File: src/rtl/mem_burst_reader.sv
// Burst reader: fetches up to 16 consecutive 16-bit words from a synchronous memory into a 256-bit word.
// Optional macro MEM_READ_PIPELINE_EN issues one read per cycle instead of one read every two cycles.
module mem_burst_reader (
    input  logic         clock,
    input  logic         reset_n,
    input  logic         start,
    input  logic [15:0]  address,
    input  logic [15:0]  len,
    output logic [255:0] q,
    output logic         done,
    output logic         busy,
    output logic         mem_rd_en,
    output logic [15:0]  mem_addr,
    input  logic [15:0]  mem_rdata
);

    localparam int unsigned DATA_W    = 16;
    localparam int unsigned ADDR_W    = 16;
    localparam int unsigned MAX_WORDS = 16;
    localparam int unsigned CNT_W     = 5;
    localparam int unsigned Q_W       = DATA_W * MAX_WORDS;

    typedef enum logic [1:0] {
        IDLE = 2'd0,
        READ = 2'd1,
        DONE = 2'd2
    } state_t;

    state_t             state_q,     state_d;
    logic [Q_W-1:0]     q_q,         q_d;
    logic               done_q,      done_d;
    logic               busy_q,      busy_d;
    logic               rd_en_q,     rd_en_d;
    logic [ADDR_W-1:0]  addr_q,      addr_d;
    logic [CNT_W-1:0]   n_q,         n_d;
    logic [CNT_W-1:0]   issue_cnt_q, issue_cnt_d;
    logic [CNT_W-1:0]   rcv_cnt_q,   rcv_cnt_d;
    logic               valid_q,     valid_d;

    logic [CNT_W-1:0]   eff_n_c;
    logic [7:0]         word_lsb_c;
    logic               last_c;

    // Clamp the requested length to the 16-word capacity of q.
    always_comb begin
        if (len == 16'd0) begin
            eff_n_c = CNT_W'(0);
        end else if (len > 16'(MAX_WORDS)) begin
            eff_n_c = CNT_W'(MAX_WORDS);
        end else begin
            eff_n_c = len[CNT_W-1:0];
        end
    end

    assign word_lsb_c = {4'd15 - rcv_cnt_q[3:0], 4'd0};
    assign last_c     = (CNT_W'(rcv_cnt_q + CNT_W'(1)) == n_q);

    always_comb begin
        state_d     = state_q;
        q_d         = q_q;
        done_d      = done_q;
        busy_d      = busy_q;
        rd_en_d     = rd_en_q;
        addr_d      = addr_q;
        n_d         = n_q;
        issue_cnt_d = issue_cnt_q;
        rcv_cnt_d   = rcv_cnt_q;
        valid_d     = 1'b0;

        case (state_q)
            IDLE: begin
                if (start) begin
                    state_d     = READ;
                    q_d         = '0;
                    done_d      = 1'b0;
                    busy_d      = 1'b1;
                    n_d         = eff_n_c;
                    rcv_cnt_d   = CNT_W'(0);
                    issue_cnt_d = CNT_W'(0);
                    if (eff_n_c != CNT_W'(0)) begin
                        rd_en_d     = 1'b1;
                        addr_d      = address;
                        issue_cnt_d = CNT_W'(1);
                    end
                end
            end

            READ: begin
                if (!start) begin
                    // Abort: in-flight data is dropped because valid_d stays 0.
                    state_d = IDLE;
                    rd_en_d = 1'b0;
                    busy_d  = 1'b0;
                    done_d  = 1'b0;
                end else if (n_q == CNT_W'(0)) begin
                    state_d = DONE;
                    done_d  = 1'b1;
                    busy_d  = 1'b0;
                end else begin
                    valid_d = rd_en_q;
`ifdef MEM_READ_PIPELINE_EN
                    if (issue_cnt_q < n_q) begin
                        rd_en_d     = 1'b1;
                        addr_d      = ADDR_W'(addr_q + ADDR_W'(1));
                        issue_cnt_d = CNT_W'(issue_cnt_q + CNT_W'(1));
                    end else begin
                        rd_en_d = 1'b0;
                    end
`else
                    if (valid_q && !last_c) begin
                        rd_en_d     = 1'b1;
                        addr_d      = ADDR_W'(addr_q + ADDR_W'(1));
                        issue_cnt_d = CNT_W'(issue_cnt_q + CNT_W'(1));
                    end else begin
                        rd_en_d = 1'b0;
                    end
`endif
                    if (valid_q) begin
                        q_d[word_lsb_c +: DATA_W] = mem_rdata;
                        rcv_cnt_d = CNT_W'(rcv_cnt_q + CNT_W'(1));
                        if (last_c) begin
                            state_d = DONE;
                            done_d  = 1'b1;
                            busy_d  = 1'b0;
                            rd_en_d = 1'b0;
                            valid_d = 1'b0;
                        end
                    end
                end
            end

            DONE: begin
                if (!start) begin
                    state_d = IDLE;
                    done_d  = 1'b0;
                end
            end

            default: begin
                state_d = IDLE;
                rd_en_d = 1'b0;
                busy_d  = 1'b0;
                done_d  = 1'b0;
            end
        endcase
    end

    always_ff @(posedge clock or negedge reset_n) begin
        if (!reset_n) begin
            state_q     <= IDLE;
            q_q         <= '0;
            done_q      <= 1'b0;
            busy_q      <= 1'b0;
            rd_en_q     <= 1'b0;
            addr_q      <= '0;
            n_q         <= '0;
            issue_cnt_q <= '0;
            rcv_cnt_q   <= '0;
            valid_q     <= 1'b0;
        end else begin
            state_q     <= state_d;
            q_q         <= q_d;
            done_q      <= done_d;
            busy_q      <= busy_d;
            rd_en_q     <= rd_en_d;
            addr_q      <= addr_d;
            n_q         <= n_d;
            issue_cnt_q <= issue_cnt_d;
            rcv_cnt_q   <= rcv_cnt_d;
            valid_q     <= valid_d;
        end
    end

    assign q         = q_q;
    assign done      = done_q;
    assign busy      = busy_q;
    assign mem_rd_en = rd_en_q;
    assign mem_addr  = addr_q;

endmodule

File: config.mk
export PLATFORM = ihp-sg13g2
export DESIGN_NAME = mem_burst_reader
export DESIGN_NICKNAME = d
export VERILOG_FILES = /design/src/rtl/mem_burst_reader.sv
export SDC_FILE = /design/constraint.sdc
export NUM_CORES = 1
export LEC_CHECK = 0
export ABC_AREA = 1
export BUFFER_PORTS_ARGS = -buffer_cell sg13g2_buf_4
export CORE_UTILIZATION = 45
export DETAILED_ROUTE_END_ITERATION = 7
export PLACE_DENSITY = 0.7
export SLEW_MARGIN = 20
export SYNTH_ARGS = -nofsm -noshare
export SYNTH_HDL_FRONTEND = slang
export SYNTH_SLANG_ARGS = --single-unit
File: constraint.sdc
create_clock -name clock -period 3.39 [get_ports clock]
set_clock_uncertainty 0.2 [all_clocks]
set_input_delay 0.1695 -clock clock [delete_from_list [all_inputs] [get_ports clock]]
set_output_delay 0.1695 -clock clock [all_outputs]
set_load 0.005 [all_outputs]
* Word-level counts from Yosys, hierarchy flattened
Cells that the tools add are included.
** Operators by class
- $add $sub $neg :: 4
- $lt $le $gt $ge :: 1
- Bitwise operators :: 1
- Reductions and logical operators :: 13
- Mux-type cells :: 52
- Equality and inequality tests :: 13
- Shifts and indexed selects :: 2
** Operators with widths (number)
- 256-bit 2-to-1 mux :: 4
- 256-bit case mux with 2 select lines :: 1
- 256-bit bitwise mux :: 1
- 16-bit by 10-bit variable shift with 256-bit output (first input constant) :: 1
- 16-bit by 10-bit indexed part select with 256-bit output :: 1
- 16-bit 2-to-1 mux :: 5
- 16-bit case mux with 2 select lines :: 1
- 5-bit 2-to-1 mux :: 6
- 1-bit 2-to-1 mux :: 23
- 16-bit by 1-bit adder with 16-bit output (second input constant) :: 1
- 16-bit by 5-bit > comparator with 1-bit output (second input constant) :: 1
- 16-bit zero test :: 1
- 2-bit != test (second input constant) :: 7
- 2-bit 2-to-1 mux :: 6
- 4-bit AND reduction :: 3
- 8-bit negator with 10-bit output :: 1
- 5-bit case mux with 2 select lines :: 1
- 1-bit case mux with 3 select lines :: 3
- 4-bit != test (second input constant) :: 2
- 2-bit case mux with 3 select lines :: 1
- 6-bit AND reduction :: 1
- 5-bit by 1-bit adder with 5-bit output (second input constant) :: 1
- 5-bit equality test :: 1
- 5-bit zero test :: 1
- 12 further kinds :: 12
** Word-level totals
- Word-level logic and storage cells :: 95
- Bits of input ports :: 51
- Bits in registers :: 288
- Output and inout port bits :: 275

* Depth between registers and ports, before layout
Gate-level depths: netlist (run 1).
- Depth in word-level cells :: 10
- Depth in mapped cells :: 15
- Gate-level depth less buffers :: 13

* Worst setup path before layout (run 1)
OpenSTA, ideal clock, no wires.
- Kind :: register -> register
- Start :: register rcv_cnt_q[0]
- End :: register addr_q[6] (netlist: mem_addr[6])
- Data arrival time :: 1.285 ns
- Setup time :: 0.127 ns
- Period minus slack after synthesis :: 1.611 ns
- Required time :: 3.063 ns
- Cell stages (with the launch flop) :: 16
- Path slack :: 1.779 ns
- Path buffers :: 4
- Cells stage by stage :: dfrbpq_1 -> buf_4 -> nand2_2 -> nor2_1 -> nand2_1 -> buf_2 -> xnor2_1 -> xnor2_1 -> nand2_1 -> nand2_1 -> nand2_1 -> nand2_1 -> buf_4 -> buf_2 -> nand2_1 -> o21ai_1
** Between the ends
- Longest elaborated chain between the ends :: 6
** RTL lines
- start, declared :: line 37 : logic [CNT_W-1:0] rcv_cnt_q, rcv_cnt_d;
- start signal, assigned :: line 169 : rcv_cnt_q <= rcv_cnt_d;
- 5-bit by 1-bit adder with 5-bit output :: line 56 : assign last_c = (CNT_W'(rcv_cnt_q + CNT_W'(1)) == n_q);
- 5-bit equality test :: line 56
- 1-bit zero test :: line 110 : if (valid_q && !last_c) begin
- 1-bit logical AND :: line 110
- 2-bit != test (no source line)
- 6-bit AND reduction (no source line)
- end signal, assigned :: line 166 : addr_q <= addr_d;
- end, declared :: line 34 : logic [ADDR_W-1:0] addr_q, addr_d;
Every way passes these cells.
A chain may end at the register's enable or synchronous reset.

* Worst setup path in the final report (run 1)
- Start :: register rcv_cnt_q[2]
- End :: register q_q[32] (netlist: q[32])
** Between the ends
- Longest elaborated chain between the ends :: 8
- Elaborated cells on any way between the ends :: 9
- Classes of those cells :: add/sub: 2; shift: 2; mux: 5
** RTL lines
- 4-bit subtractor (*) :: line 55 : assign word_lsb_c = {4'd15 - rcv_cnt_q[3:0], 4'd0};
- 8-bit negator with 10-bit output (*) :: line 119 : q_d[word_lsb_c +: DATA_W] = mem_rdata;
- 16-bit by 10-bit indexed part select with 256-bit output or 16-bit by 10-bit variable shift with 256-bit output (tied branches) :: line 119
- 256-bit bitwise mux (*) :: line 119
- 256-bit 2-to-1 mux (*) :: line 118 : if (valid_q) begin
- 256-bit 2-to-1 mux (*) :: line 95 : end else if (n_q == CNT_W'(0)) begin
- 256-bit 2-to-1 mux (*) :: line 89 : if (!start) begin
- 256-bit case mux with 2 select lines (*) :: line 70 : case (state_q)
- end signal, assigned :: line 162 : q_q <= q_d;
- end, declared :: line 30 : logic [Q_W-1:0] q_q, q_d;
Every way passes the cells marked *; elsewhere a longest branch is shown, timed or not. The select of a mux whose other input is x is not followed.

==> results of run 1 <==
[power breakdown]
group / switching, mW / total [mW] / internal [mW]
registers: 0.108 / 4.99 / 4.88
logic: 1.16 / 1.72 / 0.565
clock network: 1.01 / 2.92 / 1.90
total: 2.28 / 9.62 / 7.35
[worst min path at each step]
stage / startpoint / endpoint / slack, ps / cells after the start
4_1_cts: len[5] / n_q[4] / 50 / 6
5_1_grt: len[5] / n_q[4] / 80 / 6
2_1_floorplan: reset_n / busy / 70 / 0
6_report: len[5] / n_q[4] / 80 / 6
3_3_place_gp: q[4] / q[4] / 80 / 2
3_5_place_dp: q[90] / q[90] / 80 / 2
[cells by family after synthesis]
kind of cell	count (synthesis)	synth area share [%]
and+or+nand+nor	476	17.52
buffers and inverters	391	10.54
AOI/OAI and AO/OA	316	12.12
DFF	287	59.03
xor gates and xnor gates	13	0.7922
[cells in the mapped netlist (all sizes together)]
master    n
dfrbpq  287
inv     286
o21ai   281
nand2   146
nand4   122
buf     105
nor2    104
nand3    71
a21oi    29
nor3     11
xnor2    11
nand2b    7
a21o      5
nor4      4
and2      3
and3      3
nor2b     3
xor2      2
a22oi     1
nand3b    1
or2       1
[routing by layer]
| metal | wire (um) | vias to the layer above |
|---|---|---|
| Metal5 | 26 | - |
| Metal4 | 1938 | 3 |
| Metal3 | 31610 | 288 |
| Metal2 | 30250 | 5652 |
| Metal1 | - | 6034 |
[metrics by stage]
stage	util (%)	instance area [um2]	hold WS, ps	std cells	power (mW)
after floorplan	-	23820	66.51	1483	6.007
after global placement	55.52	28890	81.22	1882	6.641
after detailed placement	55.52	28890	84.59	1882	6.684
after CTS	60.78	31630	50.37	1975	9.602
after global routing	60.78	31630	80.75	1975	9.931
final	60.78	31630	79.09	1975	9.624
[critical path, stage by stage (launching register included)]
cell	delay [ps]
dfrbpq_1	250
inv_2	70
buf_1	140
nor3_1	440
inv_1	290
o21ai_1	140
nand2_1	220
buf_1	180
buf_1	160
nand2_1	60
o21ai_1	50
[state kept, by name, indices dropped and copies added (netlist names)]
signal and flops:
busy 1, n_q 5, rcv_cnt_q 5, mem_rd_en 1, q 256, valid_q 1, state_q 2, mem_addr 16
[area by class of cell]
| type | count | area [um2] | share of cell area, % |
|---|---|---|---|
| clock inverter | 1 | 5.443 | 0.01721 |
| clock buffer | 49 | 2027 | 6.408 |
| timing repair buffer | 547 | 6722 | 21.26 |
| sequential | 287 | 14060 | 44.46 |
| multi-input combinational | 805 | 7249 | 22.92 |
| inverter | 286 | 1564 | 4.945 |
[repair_timing]
action | CTS | global route
setup buffers | 0 | 0
gates resized for setup | 0 | 0
endpoints found under the hold margin | 90 | 0
hold buffers | 43 | 0
==> impl_metrics.toml, run 1 <==
[drt]
vias_per_cell = 6.064
wire_per_inst_um = 32.32
vias = 11980
antenna_left = 0
drt_wl_total_mm = 63.83
drc = 0
dr.pass1.iters = 4
drtIter0Drc = 841

[timing]
slew_viol_final = 0
worst_slew_pin_slew_ps = 556.5
period_share_pct = 69.11
fmax_mhz = 426.9
drv_fanout = 0
finalSetupViolCount = 0
setup_slack_ps = 1047
hold_viol = 0
rsz0062_at_grt = "no"
fin_setup_tns_ps = 0
slew-limit-headroom_pct = 77.81
period_needed_ps = 2343

[logic_synthesis]
synth_top_area_cell = "dfrbpq_1"
synth_area_leaders = "dfrbpq_1 (59%), o21ai_1 (11%), inv_1 (6.5%)"
ys_seq_area_share_pct = 59.03
yosys_warnings = 1
synth_seq_cells = 287
synth_cells = 1483
yosysUniqueCellTypes = 30
synth.net_count = 1534
synth_top_cell_area_share_pct = 59.03
syn-cell-area_mm2 = 0.02382
avgSynthCellArea_um2 = 16.06

[final_layout]
syn2layout_area_growth_pct = 32.78
fill_cells = 2601
nets = 2023
drive_above_1_share_pct = 19.80
antenna_cells = 0
final_common_cell = "buf_4"
layout_common_cells = "buf_4 (325), dfrbpq_1 (287), inv_1 (285)"

[power]
peakVddDrop_mv = 6.101
p_leak_nw = 1528
powerDensity_mw_per_mm2 = 304.3

[clock_network]
htreeDepth = 3
cts-root-buf = "buf_8"
cts_tree = "done"
cts_max_path_buffers = 3
clkTransAtPathRegs_ps = 30
clock-sinks = 287
cts_made_buffers = 45
clk_latency_ps = 310

[place]
place_ws_ps = 1057
io_buffer_count = 325
hpwlAfterDp_mm = 50.32
routabilityCongestion = 0.5923

[worst_setup_path]
worstSetupStartpointType = "flop"
cp_max_fo = 8
r2r-end = "q[32]"
crit_required_ps = 3370
critPathCapture = "q[32]"
cp-startpoint = "rcv_cnt_q[2]"
crit_path_end_kind = "flop"
arrival_ps = 2320
ff2ff_setup_slack_ps = 1050
crit_type = "reg2reg"
worstRegToRegCells = 10
r2r-start = "rcv_cnt_q[2]"

[floorplan]
dieHeight_um = 265.1
pin_count = 326
tap_cells = 0
rows = 60
initial_utilization_pct = 45.77
die_area_mm2 = 0.07026
fp.coreArea_mm2 = 0.05204
die_w_um = 265.1

[flow_run]
cap_violations = 0

[grt]
top_usage_layer = "Metal2"
track_usage_pct = 11.68
grt_pass1_wl_mm = 93.58
grt-ovfl-total = 0
metal3_usage_pct = 20.64
metal4_usage_pct = 0.1226
grt_start_max_net_pins = 9
grt_use_metal2_pct = 26.40
grt_pass1_vias = 12180
antenna_found_initial = 0

[min_path]
hold_path.class = "in2reg"

[status]
status = "finished, final reports clean"
Note: power is estimated with default switching activity, not from simulation.
==> run 2: changes to the inputs <==
==> constraint.sdc (replaced) <==
create_clock -name clock -period 2.3 [get_ports clock]
set_clock_uncertainty 0.2 [all_clocks]
set_input_delay 0.115 -clock clock [delete_from_list [all_inputs] [get_ports clock]]
set_output_delay 0.115 -clock clock [all_outputs]
set_load 0.005 [all_outputs]
==> impl_metrics.toml, run 2 (synthesis gave the netlist of run 1 again) <==
[final_layout]
regArea_mm2 = 0.01406
layout_common_cells = "buf_4 (326), dfrbpq_1 (287), inv_1 (285)"
nets = 2051
drive_above_1_share_pct = 20.17
final_common_cell = "buf_4"
largest_register_ffs = 256
fill_cells = 2614
antenna_cells = 0
stdcell_count = 2003
syn2layout_area_growth_pct = 33.90
multi_input_area_mm2 = 0.007259

[drt]
drc = 0
drt_wl_total_mm = 64.35
antenna_left = 0
vias = 12080
wire_per_inst_um = 32.13
vias_per_cell = 6.028
drtIter0Drc = 762
dr.pass1.iters = 5

[clock_network]
clock-sinks = 287
clkTransAtPathRegs_ps = 20
cts_max_path_buffers = 3
htreeDepth = 3
cts_made_buffers = 45
clk_latency_ps = 310
cts_tree = "done"
cts-root-buf = "buf_8"

[place]
hpwlAfterDp_mm = 50.67
io_buffer_count = 325
routabilityCongestion = 0.5892
place_inst = 1910

[timing]
fin_setup_tns_ps = 0
rsz0062_at_grt = "no"
fmax_mhz = 473.3
slew-limit-headroom_pct = 78.26
hold_viol = 0
worst_slew_pin_slew_ps = 545.0
period_share_pct = 91.86
period_needed_ps = 2113
finalSetupViolCount = 0
drv_fanout = 0
slew_viol_final = 0

[power]
peakVddDrop_mv = 15.69
pwr-share-seq_pct = 51.6
p_comb_share_pct = 18.3
intPower_mw = 10.87
p_leak_nw = 1511
power_frac_clock_pct = 30.0
powerDensity_mw_per_mm2 = 446.4
swShare_pct = 23.62
p_sw_mw = 3.363

[grt]
grt_pass1_vias = 12510
antenna_found_initial = 0
grt-ovfl-total = 0
track_usage_pct = 11.86
grt_use_metal2_pct = 26.67
grt_start_max_net_pins = 9
metal4_usage_pct = 0.2329
grt_pass1_wl_mm = 95.00
top_usage_layer = "Metal2"
metal3_usage_pct = 20.97

[floorplan]
tap_cells = 0
dieHeight_um = 265.1
initial_utilization_pct = 45.77
die_w_um = 265.1
die_area_mm2 = 0.07026
rows = 60
pin_count = 326
fp.coreArea_mm2 = 0.05204

[flow_run]
cap_violations = 0

[worst_setup_path]
crit_chain = "dlygate4sd3_1 > buf_4 > inv_1 > nor2_1 > nand3_1 > nand2_1 > inv_4 > buf_1 > nor2_1 > buf_2 > nand4_1 > o21ai_1"
arrival_ps = 2090
cp_num_buf_inv = 6
cp_max_fo = 8
cp_slowest_cell = "dlygate4sd3_1"
slowest_delay_ps = 370
crit_type = "in2reg"
crit_family = "buffers and inverters"
crit_top_cell = "nor2_1"
crit_path_end_kind = "flop"
crit_required_ps = 2280
worstSetupStartpointType = "input port"

[status]
status = "finished, final reports clean"

[min_path]
hold_path.class = "in2reg"
run 2: cell types whose count changed in the layout (fill, tap and decap cells not counted):
cell / before / now
buf_1: 177 / 194
nor3_2: 3 / 4
nand2_2: 4 / 5
nand2_1: 142 / 141
buf_4: 325 / 326
buf_8: 9 / 11
nor3_1: 8 / 7
buf_2: 2 / 10
run 2: worst paths after layout:
check                        startpoint      end  slack (ps)  depth (start not counted)
setup reg to reg           rcv_cnt_q[0]   q[235]         220                          8
min in group asynchronous       reset_n   q[241]         330                          3
setup / recovery                  start   q[235]         190                         12
hold reg to reg               mem_rd_en  valid_q          90                          2
max in group asynchronous       reset_n   q[181]         880                          5
hold / removal                   len[5]   n_q[4]          30                          6
run 2: final cells by class:
cell class | instances | area share, %
repair buffers | 575 | 21.88
multi-input cells | 805 | 22.76
flip-flops and latches | 287 | 44.08
inverters | 286 | 4.904
clock inverters | 1 | 0.01707
clock buffers | 49 | 6.354
run 2: metrics by stage:
stage / utilization, % / instance area, um2 / power (mW) / hold slack (ps) / setup slack [ps]
after floorplan: - / 23820 / 8.854 / 12.01 / 688.6
after global placement: 56.02 / 29150 / 9.875 / 78.19 / 304.8
after detailed placement: 56.02 / 29150 / 9.925 / 83.86 / 188.2
after CTS: 61.27 / 31880 / 14.21 / 3.026 / 181.8
after global routing: 61.29 / 31900 / 14.71 / 35.55 / 14.26
final: 61.29 / 31900 / 14.24 / 25.64 / 187.1
run 2: repair_timing:
| action | CTS | global route |
|---|---|---|
| hold buffers | 43 | 0 |
| resized for setup | 0 | 2 |
| endpoints found under the hold margin | 103 | 0 |
| setup buffers | 0 | 0 |
| endpoints found under the setup margin | 0 | 6 |
run 2: metal layers:
metal | share of wire [%] | routed length (um) | vias up
Metal1 | - | - | 6093
Metal2 | 47 | 30060 | 5700
Metal3 | 50 | 32030 | 282
Metal4 | 3.5 | 2262 | 0
Metal5 | 0 | 0 | -
run 2: worst register-to-register path: stages (launching register included):
cell and delay, ps:
dfrbpq_1 280, nand2_2 150, nor2_1 130, nor2_1 70, nor2_1 310, buf_1 310
buf_1 230, nand4_1 200, o21ai_1 60
run 2: power groups by stage:
stage / Clock (mW) / Sequential (mW) / Combinational, mW
finish: 4.28 / 7.35 / 2.61
global route: 4.46 / 7.38 / 2.87
CTS: 4.28 / 7.35 / 2.57
detailed placement: 0 / 7.41 / 2.52
global placement: 0 / 7.40 / 2.47
floorplan: 0 / 7.36 / 1.50
==> run 3: changes to the inputs <==
--- a/config.mk
+++ b/config.mk
@@ -7,6 +7,7 @@
 export LEC_CHECK = 0
 export ABC_AREA = 1
 export BUFFER_PORTS_ARGS = -buffer_cell sg13g2_buf_4
+export CORE_ASPECT_RATIO = 1.5
 export CORE_UTILIZATION = 45
 export DETAILED_ROUTE_END_ITERATION = 7
 export PLACE_DENSITY = 0.7
==> impl_metrics.toml, run 3 (synthesis gave the netlist of run 1 again) <==
[drt]
wl_metal2_mm = 32.42
top_layer = "Metal5"
antenna_left = 0
wl_metal3_mm = 27.99
vias = 12460
dr.pass1.iters = 4
drc = 0
drt_wl_total_mm = 64.03
wire_per_inst_um = 31.74
vias_per_cell = 6.177
wl_metal4_mm = 3.534
drtIter0Drc = 827

[floorplan]
initial_utilization_pct = 45.49
die_w_um = 222.9
pin_count = 326
dieHeight_um = 316.8
rows = 74
fp.coreArea_mm2 = 0.05236
tap_cells = 0
die_area_mm2 = 0.07059

[clock_network]
clkTransAtPathRegs_ps = 20
clk_latency_ps = 260
cts_made_buffers = 45
cts-root-buf = "buf_16"
htreeDepth = 3
clock-sinks = 287
postCtsSetupBuffers = 0
cts_max_path_buffers = 3
cts_tree = "done"

[timing]
hold_viol = 0
period_share_pct = 94.69
slew_viol_final = 0
worst_slew_pin_slew_ps = 432.3
period_needed_ps = 2178
finalSetupViolCount = 0
drv_fanout = 0
fin_setup_tns_ps = 0
fmax_mhz = 459.1
rsz0062_at_grt = "no"
slew-limit-headroom_pct = 82.76

[worst_setup_path]
crit_path_end_kind = "flop"
arrival_ps = 2110
crit_required_ps = 2230
cp_max_fo = 8
crit_chain = "dlygate4sd3_1 > buf_4 > inv_1 > nor2_1 > nand3_1 > nand2_1 > inv_4 > buf_1 > nor2_1 > buf_1 > buf_1 > nand3_1 > o21ai_1"
slowest_delay_ps = 350
cp_slowest_cell = "dlygate4sd3_1"
worstSetupStartpointType = "input port"
crit_type = "in2reg"
crit_top_cell = "buf_1"

[final_layout]
largest_register_ffs = 256
antenna_cells = 0
syn2layout_area_growth_pct = 35.12
regArea_mm2 = 0.01406
fill_cells = 2622
nets = 2065
drive_above_1_share_pct = 20.03
final_common_cell = "buf_4"
multi_input_area_mm2 = 0.007256
layout_common_cells = "buf_4 (325), dfrbpq_1 (287), inv_1 (285)"

[grt]
track_usage_pct = 11.80
grt_pass1_wl_mm = 94.15
grt-ovfl-total = 0
grt_pass1_vias = 12290
antenna_found_initial = 0
grt_start_max_net_pins = 9

[place]
hpwlAfterDp_mm = 51.17
routabilityCongestion = 0.5814
io_buffer_count = 325

[power]
p_leak_nw = 1522
p_total_mw = 14.58
powerDensity_mw_per_mm2 = 452.9
peakVddDrop_mv = 8.151

[status]
status = "finished, final reports clean"

[min_path]
hold_path.class = "in2reg"

[flow_run]
cap_violations = 0
[run 3: layout make-up]
cell class | count | area share, %
sequential | 287 | 43.69
multi-input combinational | 805 | 22.54
timing repair buffer | 589 | 21.99
clock buffer | 49 | 6.906
inverter | 286 | 4.860
clock inverter | 1 | 0.01691
[run 3: final timing paths]
kind,startpoint,to,slack [ps],depth (start not counted)
max in group asynchronous,reset_n,q[236],630,7
min reg2reg,q[1],q[1],90,2
min in group asynchronous,reset_n,q[241],280,2
max reg2reg,rcv_cnt_q[0],q[36],170,9
min,len[5],n_q[4],60,6
max,start,q[150],120,13
[run 3: stage by stage]
stage,hold slack (ps),util (%),instance area (um2),cells,worst slack (ps)
after floorplan,12.01,-,23820,1483,688.6
after global placement,81.23,55.82,29230,1922,268.7
after detailed placement,83.62,55.85,29240,1924,193.7
after CTS,24.64,61.44,32170,2017,168.3
after global routing,42.18,61.46,32180,2017,0.2562
final,58.74,61.46,32180,2017,122.1
[run 3: layer usage]
layer | GRT usage, % | vias to the layer above
Metal3 | 18.12 | 450
Metal4 | 0.5090 | 10
Metal5 | 0 | -
Metal2 | 29.67 | 5852
Metal1 | - | 6148
[run 3: critical path: cells and delay by family]
kind / cells / cell delay [ps]
and+or+nand+nor: 5 / 790
AOI/OAI and AO/OA: 1 / 60
buffers and inverters: 7 / 1140
[run 3: report_power, final]
part           total, mW  switching [mW]  internal [mW]
Combinational       2.63            1.74          0.885
Clock               4.59            1.49           3.10
Sequential          7.36           0.164           7.19
Total               14.6            3.40           11.2
[run 3: what timing repair did]
item                                   CTS  global route
setup endpoints to repair                0            15
resized for setup                        0             3
endpoints found under the hold margin   91             0
hold buffers                            43             0
